===== src/rtl/mult_result_accum_pkg.sv =====
// Shared definitions for the multiplier result accumulator.
// Latency: n/a (types and constants only).
// Backpressure: n/a.
package mult_result_accum_pkg;

  // Default product width of the upstream 4x4 sequential multiplier.
  localparam int PROD_W_DEF = 8;

  // ACCUM collects products; HOLD presents a finished group sum until it is accepted.
  typedef enum logic {
    ST_ACCUM = 1'b0,
    ST_HOLD  = 1'b1
  } state_t;

endpackage


===== src/rtl/mult_result_accum_rise_edge_det.sv =====
// Rising-edge detector: one-cycle pulse on each low-to-high transition of d.
// Latency: pulse is combinational from d and the registered previous value.
// Backpressure: none; the previous-value register updates every cycle.
module mult_result_accum_rise_edge_det (
  input  logic clk,
  input  logic rst,
  input  logic d,
  output logic pulse
);

  logic d_q;

  // Remember last cycle's level so a held-high input only pulses once.
  always_ff @(posedge clk or posedge rst) begin
    if (rst) d_q <= 1'b0;
    else     d_q <= d;
  end

  assign pulse = d & ~d_q;

endmodule


===== src/rtl/mult_result_accum.sv =====
// Sums N_TERMS multiplier products (one per done edge) and offers the group sum on valid/ready.
// Latency: sum_valid rises the cycle after the edge that samples the last product of a group.
// Backpressure: while sum_valid&~sum_ready, new products are dropped and overrun is set (sticky).
// Option: define MULT_ACCUM_SAT_EN to make every add saturate at 2^ACC_W-1 instead of wrapping.
module mult_result_accum
  import mult_result_accum_pkg::*;
#(
  parameter int PROD_W  = PROD_W_DEF,
  parameter int N_TERMS = 4,
  parameter int ACC_W   = 10,
  localparam int CNT_W  = $clog2(N_TERMS) + 1
) (
  input  logic              clk,
  input  logic              rst,
  input  logic              clr,
  input  logic              done_in,
  input  logic [PROD_W-1:0] product_in,
  output logic [ACC_W-1:0]  sum_out,
  output logic              sum_valid,
  input  logic              sum_ready,
  output logic [CNT_W-1:0]  term_cnt,
  output logic              overrun
);

  localparam logic [CNT_W-1:0] LAST_TERM = CNT_W'(N_TERMS - 1);

  state_t           state_q, state_d;
  logic [ACC_W-1:0] acc_q, acc_d;
  logic [ACC_W-1:0] sum_d;
  logic             vld_d;
  logic [CNT_W-1:0] cnt_d;
  logic             ovr_d;
  logic             cap;
  logic [ACC_W-1:0] prod_ext;
  logic [ACC_W-1:0] add_res;

  mult_result_accum_rise_edge_det u_rise_edge_det (
    .clk   (clk),
    .rst   (rst),
    .d     (done_in),
    .pulse (cap)
  );

  assign prod_ext = ACC_W'(product_in);

`ifdef MULT_ACCUM_SAT_EN
  logic [ACC_W:0] add_full;
  assign add_full = {1'b0, acc_q} + {1'b0, prod_ext};
  assign add_res  = add_full[ACC_W] ? {ACC_W{1'b1}} : add_full[ACC_W-1:0];
`else
  assign add_res = acc_q + prod_ext;
`endif

  // Next-state and datapath decisions; clr overrides everything, including a coincident capture.
  always_comb begin
    state_d = state_q;
    acc_d   = acc_q;
    sum_d   = sum_out;
    vld_d   = sum_valid;
    cnt_d   = term_cnt;
    ovr_d   = overrun;
    if (clr) begin
      state_d = ST_ACCUM;
      acc_d   = '0;
      vld_d   = 1'b0;
      cnt_d   = '0;
      ovr_d   = 1'b0;
    end else begin
      case (state_q)
        ST_ACCUM: begin
          if (cap) begin
            if (term_cnt == LAST_TERM) begin
              sum_d   = add_res;
              vld_d   = 1'b1;
              acc_d   = '0;
              cnt_d   = '0;
              state_d = ST_HOLD;
            end else begin
              acc_d = add_res;
              cnt_d = term_cnt + CNT_W'(1);
            end
          end
        end
        ST_HOLD: begin
          if (sum_ready) begin
            vld_d   = 1'b0;
            state_d = ST_ACCUM;
            // A product arriving with the accept starts the next group rather than being lost.
            if (cap) begin
              acc_d = prod_ext;
              cnt_d = CNT_W'(1);
            end
          end else if (cap) begin
            ovr_d = 1'b1;
          end
        end
        default: state_d = ST_ACCUM;
      endcase
    end
  end

  // Group state registers; sum_out is only loaded on group completion so it is stable while valid.
  always_ff @(posedge clk or posedge rst) begin
    if (rst) begin
      state_q   <= ST_ACCUM;
      acc_q     <= '0;
      sum_out   <= '0;
      sum_valid <= 1'b0;
      term_cnt  <= '0;
      overrun   <= 1'b0;
    end else begin
      state_q   <= state_d;
      acc_q     <= acc_d;
      sum_out   <= sum_d;
      sum_valid <= vld_d;
      term_cnt  <= cnt_d;
      overrun   <= ovr_d;
    end
  end

endmodule

===== config.mk =====
export PLATFORM = asap7
export DESIGN_NAME = mult_result_accum
export DESIGN_NICKNAME = d
export VERILOG_FILES = /design/src/rtl/mult_result_accum_pkg.sv /design/src/rtl/mult_result_accum_rise_edge_det.sv /design/src/rtl/mult_result_accum.sv
export SDC_FILE = /design/constraint.sdc
export NUM_CORES = 1
export LEC_CHECK = 0
export BUFFER_PORTS_ARGS = -buffer_cell BUFx2_ASAP7_75t_R
export CORE_ASPECT_RATIO = 0.75
export CORE_MARGIN = 2
export CORE_UTILIZATION = 25
export CORNER = BC
export CTS_CLUSTER_DIAMETER = 5
export CTS_CLUSTER_SIZE = 12
export DETAILED_ROUTE_END_ITERATION = 7
export SLEW_MARGIN = 20
export SYNTH_ARGS = -nofsm -noshare
export SYNTH_HDL_FRONTEND = slang
export SYNTH_SLANG_ARGS = --single-unit

===== constraint.sdc =====
# times in ps, capacitances in fF
create_clock -name clk -period 260 [get_ports clk]
set_clock_uncertainty 10 [all_clocks]
set_input_delay 13 -clock clk [delete_from_list [all_inputs] [get_ports clk]]
set_output_delay 13 -clock clk [all_outputs]
set_load 0.5 [all_outputs]

==> flow_metrics.tcl, run 1 <==
set metrics [dict create \
    ys_types 33 \
    die_area_sq_um 197.6 \
    register_area_sq_um 10.24 \
    setup_tns_ps 0 \
    maxCapViolCount 0 \
    max_freq_mhz 4172 \
    synthTopCellsByArea "DFFASRHQNx1, XNOR2x2, INVx1, AO21x1, AO222x2" \
    synthToLayoutAreaGrowth_pct 27.73 \
    m4_length_microns 56 \
    setup_viol 0 \
    min_path_type "input pin to async pin" \
    synth-adder-area-share_pct 2.900 \
    ir_drop_v 0.002576 \
    wire_per_inst_microns 1.729 \
    synth_cells 181 \
    first_global_vias 1753 \
    worstPathArrival_ps 260 \
    viasPerCell 5.888 \
    rsz0062_at_grt "no" \
    stdcell_count 321 \
    diodes 0 \
    fin_nets 274 \
    hold_violations 0 \
    clk_pin_slew_ps 23 \
    cts_buffer_depth 2 \
    synthArstFlopShare_pct 100.0 \
    dp_cells 292 \
    multi_input_area_sq_um 12.68 \
    core_area_sq_um 96.27 \
    crit_path_start "acc_q[0]$_DFFE_PP0P_" \
    ys_ff_latch 27 \
    grt_max_degree 28 \
    antenna_left 0 \
    p_leak_nw 16.84 \
    status "complete, no violations" \
    end_kind "register" \
    track_usage_pct 3.469 \
    vias 1890 \
    die_x_microns 15.58 \
    fillCellCount 475 \
    wl_m3_microns 243 \
    start_util_pct 26.11 \
    ys_warn_count 1 \
    start_kind "register" \
    rr_startpoint "acc_q[0]$_DFFE_PP0P_" \
    slew_headroom_pct 44.83 \
    avgSynthCellArea_sq_um 0.1389 \
    grt_pass1_wl_microns 887 \
    cts_setup_buffers 0 \
    min_period_ps 239.7 \
    ioPinCount 28 \
    synth_comb_area_leader "compound AO/OA/AOI/OAI gates" \
    drt_wl_total_microns 555 \
    hpwl_microns 412 \
    ctsHoldBuffers 25 \
    m2_length_microns 243 \
    yosys.area.top_type "DFFASRHQNx1" \
    crit_fanout 5 \
    worst_pin_slew_ps 176.5 \
    power_density_nw_per_um2 10680 \
    yosys.area_share.simple_pct 14.79 \
    rows 31 \
    topRoutingLayerUsed "M5" \
    drc 0 \
    critPathKind "register to register" \
    port_buffers 27 \
    synth.top_cell.area_share_pct 40.72 \
    cts_buffers 3 \
    cts_root_buf "BUFx4" \
    fin_crit_sh_pct 92.19 \
    postPlaceCellArea_sq_um 29.74 \
    worstPathRequired_ps 280 \
    synth_xor_area_share_pct 9.107 \
    cts.sinks 27 \
    drt_iter0_drc 77 \
    final_max_slew_viol_count 0 \
    globalRouteOverflowTotal 0 \
    place.gp.congestion 0.5369 \
    seq_area_frac_synth_pct 40.72 \
    cts_tree "done" \
    synth_compound_area_share_pct 23.67 \
    synth_ff_type "DFFASRHQNx1" \
    final_layout_size_suffix_gt1_share_pct 43.24 \
    finalInstanceArea_sq_um 32.11 \
    firstDrtPassIters 4 \
    cts.htree.levels 1 \
    syn_area_sq_um 25.14 \
    clk_latency_ps 43 \
    dieHeight_microns 12.68 \
    ctsResizeCount 0 \
]
==> cells in the final DEF (no fill, tap or decap), drive strengths merged <==
cell type	Yosys	routed
OA22	1	1
AOI21	3	3
OA211	5	5
AO222	7	7
OR2	3	3
AND3	1	1
NAND2	8	8
AND2	13	13
OA222	1	1
AND4	3	3
TIEHI	1	27
AO22	2	2
OA221	1	1
AOI22	1	1
OR3	10	10
OA31	1	1
XNOR2	14	14
OA33	1	1
BUF	5	57
AO221	1	1
AO32	1	1
FA	1	1
OA21	5	5
MAJ	4	4
NOR2	4	4
INV	40	40
OAI21	2	2
AO211	1	1
DFFASRHQN	27	27
AO21	14	14
==> cell usage after synthesis (4+ instances only) <==
library cell and number:
XNOR2x2 11, AO222x2 7, NOR2x1 4, AO21x1 14, MAJx2 4, INVx1 39
NAND2x1 8, AND2x2 13, DFFASRHQNx1 27, OA21x2 5, OA211x2 5, OR3x1 10
==> layout make-up <==
cell class	instances	share of cell area (%)
Clock buffer	4	1.680
Inverter	40	5.540
Multi-Input combinational cell	108	39.51
Sequential cell	27	31.88
Tap cell	62	5.631
Tie cell	27	3.678
Timing Repair Buffer	53	12.08
==> metal layers <==
layer  track usage (%)  up-vias
M1                   -      730
M2               8.677     1060
M3               6.074       87
M4               1.603       13
M5              0.5727        0
M6                   0        0
M7                   0        -
==> power by group <==
group	internal, mW	total, mW	leakage (nW)	switching (mW)
clock	0.0539	0.105	0.457	0.0508
combinational	0.0622	0.116	13.6	0.0537
sequential	0.113	0.122	2.81	0.00877
total	0.230	0.343	16.8	0.113
==> metrics by stage <==
stage	setup slack (ps)	util (%)	hold WS [ps]	power, mW
global placement	26.42	30.90	7.633	0.2336
CTS	19.67	33.35	1.841	0.3451
global route	13.30	33.35	2.895	0.3552
floorplan	32.40	-	-6.972	0.2119
detailed placement	23.30	30.90	7.705	0.2341
finish	20.32	33.35	2.379	0.3428
==> cells by family after synthesis <==
logic type,after synthesis
compound gates,47
xor+xnor,14
fa+ha+maj,5
buf+inv,45
flops,27
other cells,1
simple gates,42
==> worst paths after layout <==
check                           cells after the start                    to  slack [ps]
worst max-delay path                                8  acc_q[9]$_DFFE_PP0P_          20
worst min-delay path                                2   overrun$_DFFE_PP0P_           2
worst min register to register                      1  acc_q[8]$_DFFE_PP0P_          36
worst max register to register                      8  acc_q[9]$_DFFE_PP0P_          20
min in group clk                                    4  acc_q[5]$_DFFE_PP0P_           2
max in group asynchronous                           2  acc_q[4]$_DFFE_PP0P_         211
==> flip-flops by register name (all words and copies together), names as in the netlist <==
| signal | cells |
|---|---|
| state_q | 1 |
| term_cnt | 3 |
| u_rise_edge_det.d_q | 1 |
| overrun | 1 |
| sum_out | 10 |
| sum_valid | 1 |
| acc_q | 10 |
==> critical path: stages (launching register included) <==
cell and delay, ps:
DFFASRHQNx1 53, INVx1 12, AND2x2 17, FAx1 19
MAJx2 25, MAJx2 23, OA221x2 31, OA33x2 28
NAND2x1 9
(Power assumes the default switching activity.)
==> inputs of run 2 (changes only) <==
--- a/config.mk
+++ b/config.mk
@@ -5,7 +5,7 @@
 export SDC_FILE = /design/constraint.sdc
 export NUM_CORES = 1
 export LEC_CHECK = 0
-export BUFFER_PORTS_ARGS = -buffer_cell BUFx2_ASAP7_75t_R
+export CAP_MARGIN = 10
 export CORE_ASPECT_RATIO = 0.75
 export CORE_MARGIN = 2
 export CORE_UTILIZATION = 25
@@ -13,6 +13,7 @@
 export CTS_CLUSTER_DIAMETER = 5
 export CTS_CLUSTER_SIZE = 12
 export DETAILED_ROUTE_END_ITERATION = 7
+export DONT_BUFFER_PORTS = 1
 export SLEW_MARGIN = 20
 export SYNTH_ARGS = -nofsm -noshare
 export SYNTH_HDL_FRONTEND = slang
==> flow_metrics.tcl, run 2 (synthesis gave the netlist of run 1 again) <==
set metrics [dict create \
    fin_ws_ps 11.39 \
    layout_common_cells "BUFx2, INVx1, DFFASRHQNx1, TIEHIx1, AO21x1" \
    final_layout_size_suffix_gt1_share_pct 40.49 \
    cts.sinks 27 \
    power_density_nw_per_um2 10780 \
    dp_cells 265 \
    diodes 0 \
    setup_viol 0 \
    ir_drop_v 0.003148 \
    slew_headroom_pct 44.61 \
    rows 31 \
    p_leak_nw 16.22 \
    fin_crit_sh_pct 95.62 \
    pre_cts_slack_ps 23.36 \
    grt_pass1_wl_microns 905 \
    crit_fanout 4 \
    min_period_ps 248.6 \
    port_buffers 0 \
    hold_violations 0 \
    drt_wl_total_microns 585 \
    first_global_vias 1723 \
    fin_nets 262 \
    die_x_microns 15.58 \
    hpwl_microns 413 \
    largestRegisters "acc_q x10, sum_out x10, term_cnt x3" \
    cts_tree "done" \
    vias 1862 \
    dieHeight_microns 12.68 \
    start_kind "register" \
    cts_buffers 3 \
    wire_per_inst_microns 1.893 \
    final_max_slew_viol_count 0 \
    start_util_pct 26.11 \
    worstPathArrival_ps 278 \
    cts_buffer_depth 2 \
    antenna_left 0 \
    min_path_type "input pin to register" \
    critPathKind "register to register" \
    place.gp.congestion 0.5534 \
    ctsResizeCount 0 \
    rsz0062_at_grt "no" \
    grt_max_degree 28 \
    drt_iter0_drc 37 \
    stdcell_count 309 \
    clk_latency_ps 42 \
    worstPathRequired_ps 289 \
    postLayoutCoreUtil_pct 32.44 \
    setup_tns_ps 0 \
    track_usage_pct 3.635 \
    die_area_sq_um 197.6 \
    worst_pin_slew_ps 177.2 \
    ioPinCount 28 \
    status "complete, no violations" \
    m2_length_microns 246 \
    end_kind "register" \
    maxCapViolCount 0 \
    synthToLayoutAreaGrowth_pct 24.25 \
    wl_m3_microns 255 \
    final_common_cell "BUFx2" \
    clk_pin_slew_ps 22 \
    cts_root_buf "BUFx4" \
    core_area_sq_um 96.27 \
    firstDrtPassIters 3 \
    drc 0 \
    globalRouteOverflowTotal 0 \
    m4_length_microns 71 \
    max_freq_mhz 4022 \
    viasPerCell 6.026 \
    cts.htree.levels 1 \
]
[run 2: changes by cell type in the layout (fill, tap and decap cells not counted), sizes merged]
cell	previous run	this run
BUF	57	45
[run 2: path summary, 6_finish.rpt]
check	startpoint	cells after the start	slack, ps	to
max reg2reg	acc_q[0]$_DFFE_PP0P_	9	11	acc_q[6]$_DFFE_PP0P_
min	product_in[5]	4	1	acc_q[5]$_DFFE_PP0P_
min in group asynchronous	rst	2	2	u_rise_edge_det.d_q$_DFF_PP0_
max	acc_q[0]$_DFFE_PP0P_	9	11	acc_q[6]$_DFFE_PP0P_
min reg2reg	acc_q[8]$_DFFE_PP0P_	1	36	acc_q[8]$_DFFE_PP0P_
max in group asynchronous	rst	2	210	sum_out[0]$_DFFE_PP0P_
[run 2: cell type report]
type                    count  area [sq um]
inverters                  40         1.779
multi-input cells         108         12.68
clock buffers               4        0.5395
flip-flops and latches     27         10.24
fillers                   447         65.04
repair buffers             41         3.003
well taps                  62         1.808
tie cells                  27         1.181
[run 2: metrics by stage]
step | total power, mW | instance area (sq um) | hold slack (ps)
CTS | 0.3394 | 31.23 | 0.6304
global placement | 0.2186 | 27.77 | -6.730
finish | 0.3368 | 31.23 | 1.154
detailed placement | 0.2189 | 27.77 | -6.707
global route | 0.3495 | 31.23 | 1.249
floorplan | 0.2119 | 26.27 | -6.972
[run 2: power by group]
group	internal (mW)	leakage [nW]	switching [mW]
Clock	0.0539	0.457	0.0504
Sequential	0.114	2.81	0.00905
Combinational	0.0581	13.0	0.0518
Total	0.226	16.2	0.111
[run 2: timing repair]
| item | CTS | global route |
|---|---|---|
| endpoints found under the hold margin | 51 | 0 |
| setup buffers | 0 | 0 |
| hold buffers | 40 | 0 |
[run 2: routing by layer]
layer	share of wire [%]	vias up	global-route usage, %
M6	0	0	0
M3	44	103	6.561
M2	42	1036	8.401
M5	2.1	0	0.5727
M1	-	706	-
M4	12	17	2.236
M7	0	-	0
[run 2: worst max-delay path, cell delays in order, from the launching register on]
cell and delay [ps]:
DFFASRHQNx1 54, INVx1 12, AND2x2 17, FAx1 18, MAJx2 25, MAJx2 23
OA21x2 23, XNOR2x1 18, AO222x2 30, BUFx2 14
==> inputs of run 3 (changes only) <==
--- a/config.mk
+++ b/config.mk
@@ -8,7 +8,7 @@
 export CAP_MARGIN = 10
 export CORE_ASPECT_RATIO = 0.75
 export CORE_MARGIN = 2
-export CORE_UTILIZATION = 25
+export CORE_UTILIZATION = 45
 export CORNER = BC
 export CTS_CLUSTER_DIAMETER = 5
 export CTS_CLUSTER_SIZE = 12
@@ -17,4 +17,6 @@
 export SLEW_MARGIN = 20
 export SYNTH_ARGS = -nofsm -noshare
 export SYNTH_HDL_FRONTEND = slang
+export SYNTH_HIERARCHICAL = 1
+export SYNTH_MINIMUM_KEEP_SIZE = 0
 export SYNTH_SLANG_ARGS = --single-unit
==> flow_metrics.tcl, run 3 <==
set metrics [dict create \
    status "finished, violations left" \
    violations "negative hold slack" \
    ys_types 40 \
    rows 24 \
    grt_pass1_wl_microns 914 \
    hpwl_microns 427 \
    syn_area_sq_um 27.38 \
    start_kind "register" \
    rsz0062_at_grt "no" \
    min_period_ps 242.8 \
    cts_root_buf "BUFx2" \
    cts.sinks 27 \
    crit_fanout 5 \
    antenna_left 0 \
    maxCapViolCount 0 \
    fin_nets 280 \
    worst_hold_slack_ps -0.1303 \
    pre_cts_slack_ps 24.48 \
    cts_setup_buffers 0 \
    synth.most_common_cell "INVx1" \
    clk_pin_slew_ps 36 \
    wire_per_inst_microns 1.818 \
    synth_common_cells "INVx1, DFFASRHQNx1, AO21x1, AND2x2" \
    ioPinCount 28 \
    vias 2030 \
    internal_power_mw 0.3671 \
    synth.top_cell.area_share_pct 37.38 \
    synthArstFlopShare_pct 100.0 \
    final_max_slew_viol_count 0 \
    viasPerCell 6.486 \
    ctsHoldBuffers 40 \
    cts.htree.levels 1 \
    m2_length_microns 229 \
    ir_drop_v 0.003717 \
    setup_tns_ps 0 \
    m4_length_microns 59 \
    combPwrFrac_pct 54.6 \
    hold_violations 1 \
    fin_ws_ps 17.21 \
    dp_cells 269 \
    yosys.area.top_type "DFFASRHQNx1" \
    cts_buffers 3 \
    p_leak_nw 17.09 \
    first_global_vias 1848 \
    ys_ff_latch 27 \
    die_x_microns 13.01 \
    core_area_sq_um 57.74 \
    sw_frac_of_total_pct 38.91 \
    synth_cells 202 \
    slew_headroom_pct 49.63 \
    critPathKind "register to register" \
    ys_warn_count 33 \
    clkPwrFrac_pct 11.8 \
    min_path_type "input pin to register" \
    switchingPower_mw 0.2339 \
    worstPathRequired_ps 290 \
    worst_pin_slew_ps 161.2 \
    diodes 0 \
    worstPathArrival_ps 273 \
    place.gp.congestion 0.5506 \
    firstDrtPassIters 3 \
    cts_tree "done" \
    avgSynthCellArea_sq_um 0.1355 \
    final_common_cell "BUFx2" \
    synthToLayoutAreaGrowth_pct 18.80 \
    start_util_pct 47.42 \
    fin_crit_sh_pct 93.38 \
    dieHeight_microns 10.76 \
    synthTopCellsByArea "DFFASRHQNx1, INVx1, XNOR2x2, AO21x1, AND2x2" \
    wl_m3_microns 259 \
    layout_common_cells "BUFx2, INVx1, DFFASRHQNx1, TIEHIx1, AO21x1" \
    clk_latency_ps 40 \
    drt_wl_total_microns 569 \
    drt_iter0_drc 29 \
    final_layout_size_suffix_gt1_share_pct 39.62 \
    largestRegisters "acc_q x10, sum_out x10, term_cnt x3" \
    stdcell_count 313 \
    grt_max_degree 27 \
    seq_area_frac_synth_pct 37.38 \
    max_freq_mhz 4119 \
    globalRouteOverflowTotal 0 \
    ctsResizeCount 0 \
    track_usage_pct 5.056 \
    end_kind "register" \
    cts_buffer_depth 2 \
    setup_viol 0 \
    fillCellCount 307 \
    die_area_sq_um 139.9 \
    seqPwrFrac_pct 33.6 \
    synth_ff_type "DFFASRHQNx1" \
    port_buffers 0 \
    power_density_nw_per_um2 18480 \
    drc 0 \
]
==> run 3: cell types whose count changed in the layout (fill, tap and decap cells not counted), moves of 3 or more <==
cell | before | now
AND3x1 | 1 | 7
BUFx2 | 40 | 43
BUFx4 | 3 | 0
XOR2x2 | 0 | 3
AND4x1 | 3 | 0
OR3x1 | 10 | 7
AO222x2 | 7 | 3
AO22x1 | 2 | 5
OA21x2 | 5 | 9
==> run 3: cells by family after synthesis <==
logic type	count (synthesis)	share of synthesized area, %
adders and majority gates	4	2.183
and+or+nand+nor	54	18.48
buffers and inverters	46	8.733
other	2	0.3195
DFF	27	37.38
AOI/OAI and AO/OA	54	24.01
xor gates and xnor gates	15	8.892
==> run 3: final timing paths <==
check,cells after the start,endpoint,slack (ps),startpoint
max,9,acc_q[6]$_DFFE_PP0P_,17,acc_q[0]$_DFFE_PP0P_
max in group asynchronous,4,acc_q[7]$_DFFE_PP0P_,186,rst
min,3,acc_q[5]$_DFFE_PP0P_,-0.1,product_in[5]
min reg2reg,2,sum_out[8]$_DFFE_PP0P_,40,sum_out[8]$_DFFE_PP0P_
min in group asynchronous,6,u_rise_edge_det/d_q$_DFF_PP0_,6,rst
max reg2reg,9,acc_q[6]$_DFFE_PP0P_,17,acc_q[0]$_DFFE_PP0P_
==> run 3: through the flow <==
stage	area [sq um]	power, mW	hold WS (ps)	utilization, %
after floorplan	28.47	0.4873	-11.10	-
after global placement	29.31	0.5065	-10.88	50.76
after detailed placement	29.31	0.5106	-10.82	50.76
after CTS	32.53	0.6034	0.1597	56.34
after global routing	32.53	0.6234	0.04965	56.34
final	32.53	0.6010	-0.1303	56.34
==> run 3: cell type report <==
type | count | area, sq um | area share, %
Clock buffer | 3 | 0.2187 | 0.6723
Clock inverter | 1 | 0.08748 | 0.2689
Inverter | 39 | 1.735 | 5.334
Multi-Input combinational cell | 127 | 14.67 | 45.09
Sequential cell | 27 | 10.24 | 31.47
Tap cell | 48 | 1.400 | 4.303
Tie cell | 27 | 1.181 | 3.631
Timing Repair Buffer | 41 | 3.003 | 9.234
==> run 3: power groups by stage <==
stage,clock network (mW),logic [mW],registers (mW)
after global placement,0,0.301,0.205
final,0.0707,0.328,0.202
after floorplan,0,0.288,0.200
after CTS,0.0719,0.329,0.202
after detailed placement,0,0.305,0.206
after global routing,0.0756,0.343,0.205
==> run 3: routing by layer <==
metal / vias to the layer above / global-route usage [%] / share of wire [%]
M6: 0 / 0 / 0
M2: 1134 / 11.92 / 40
M5: 0 / 0.8421 / 3.5
M1: 770 / - / -
M4: 15 / 2.042 / 10
M3: 111 / 9.708 / 46
M7: - / 0 / 0
==> run 3: critical path, cell delays in order (launching register included) <==
cell and delay [ps]:
DFFASRHQNx1 48, INVx1 10, AND2x2 17, FAx1 18
MAJx2 25, MAJx2 26, OAI21x1 15, XNOR2x2 28
AO222x2 29, BUFx2 14
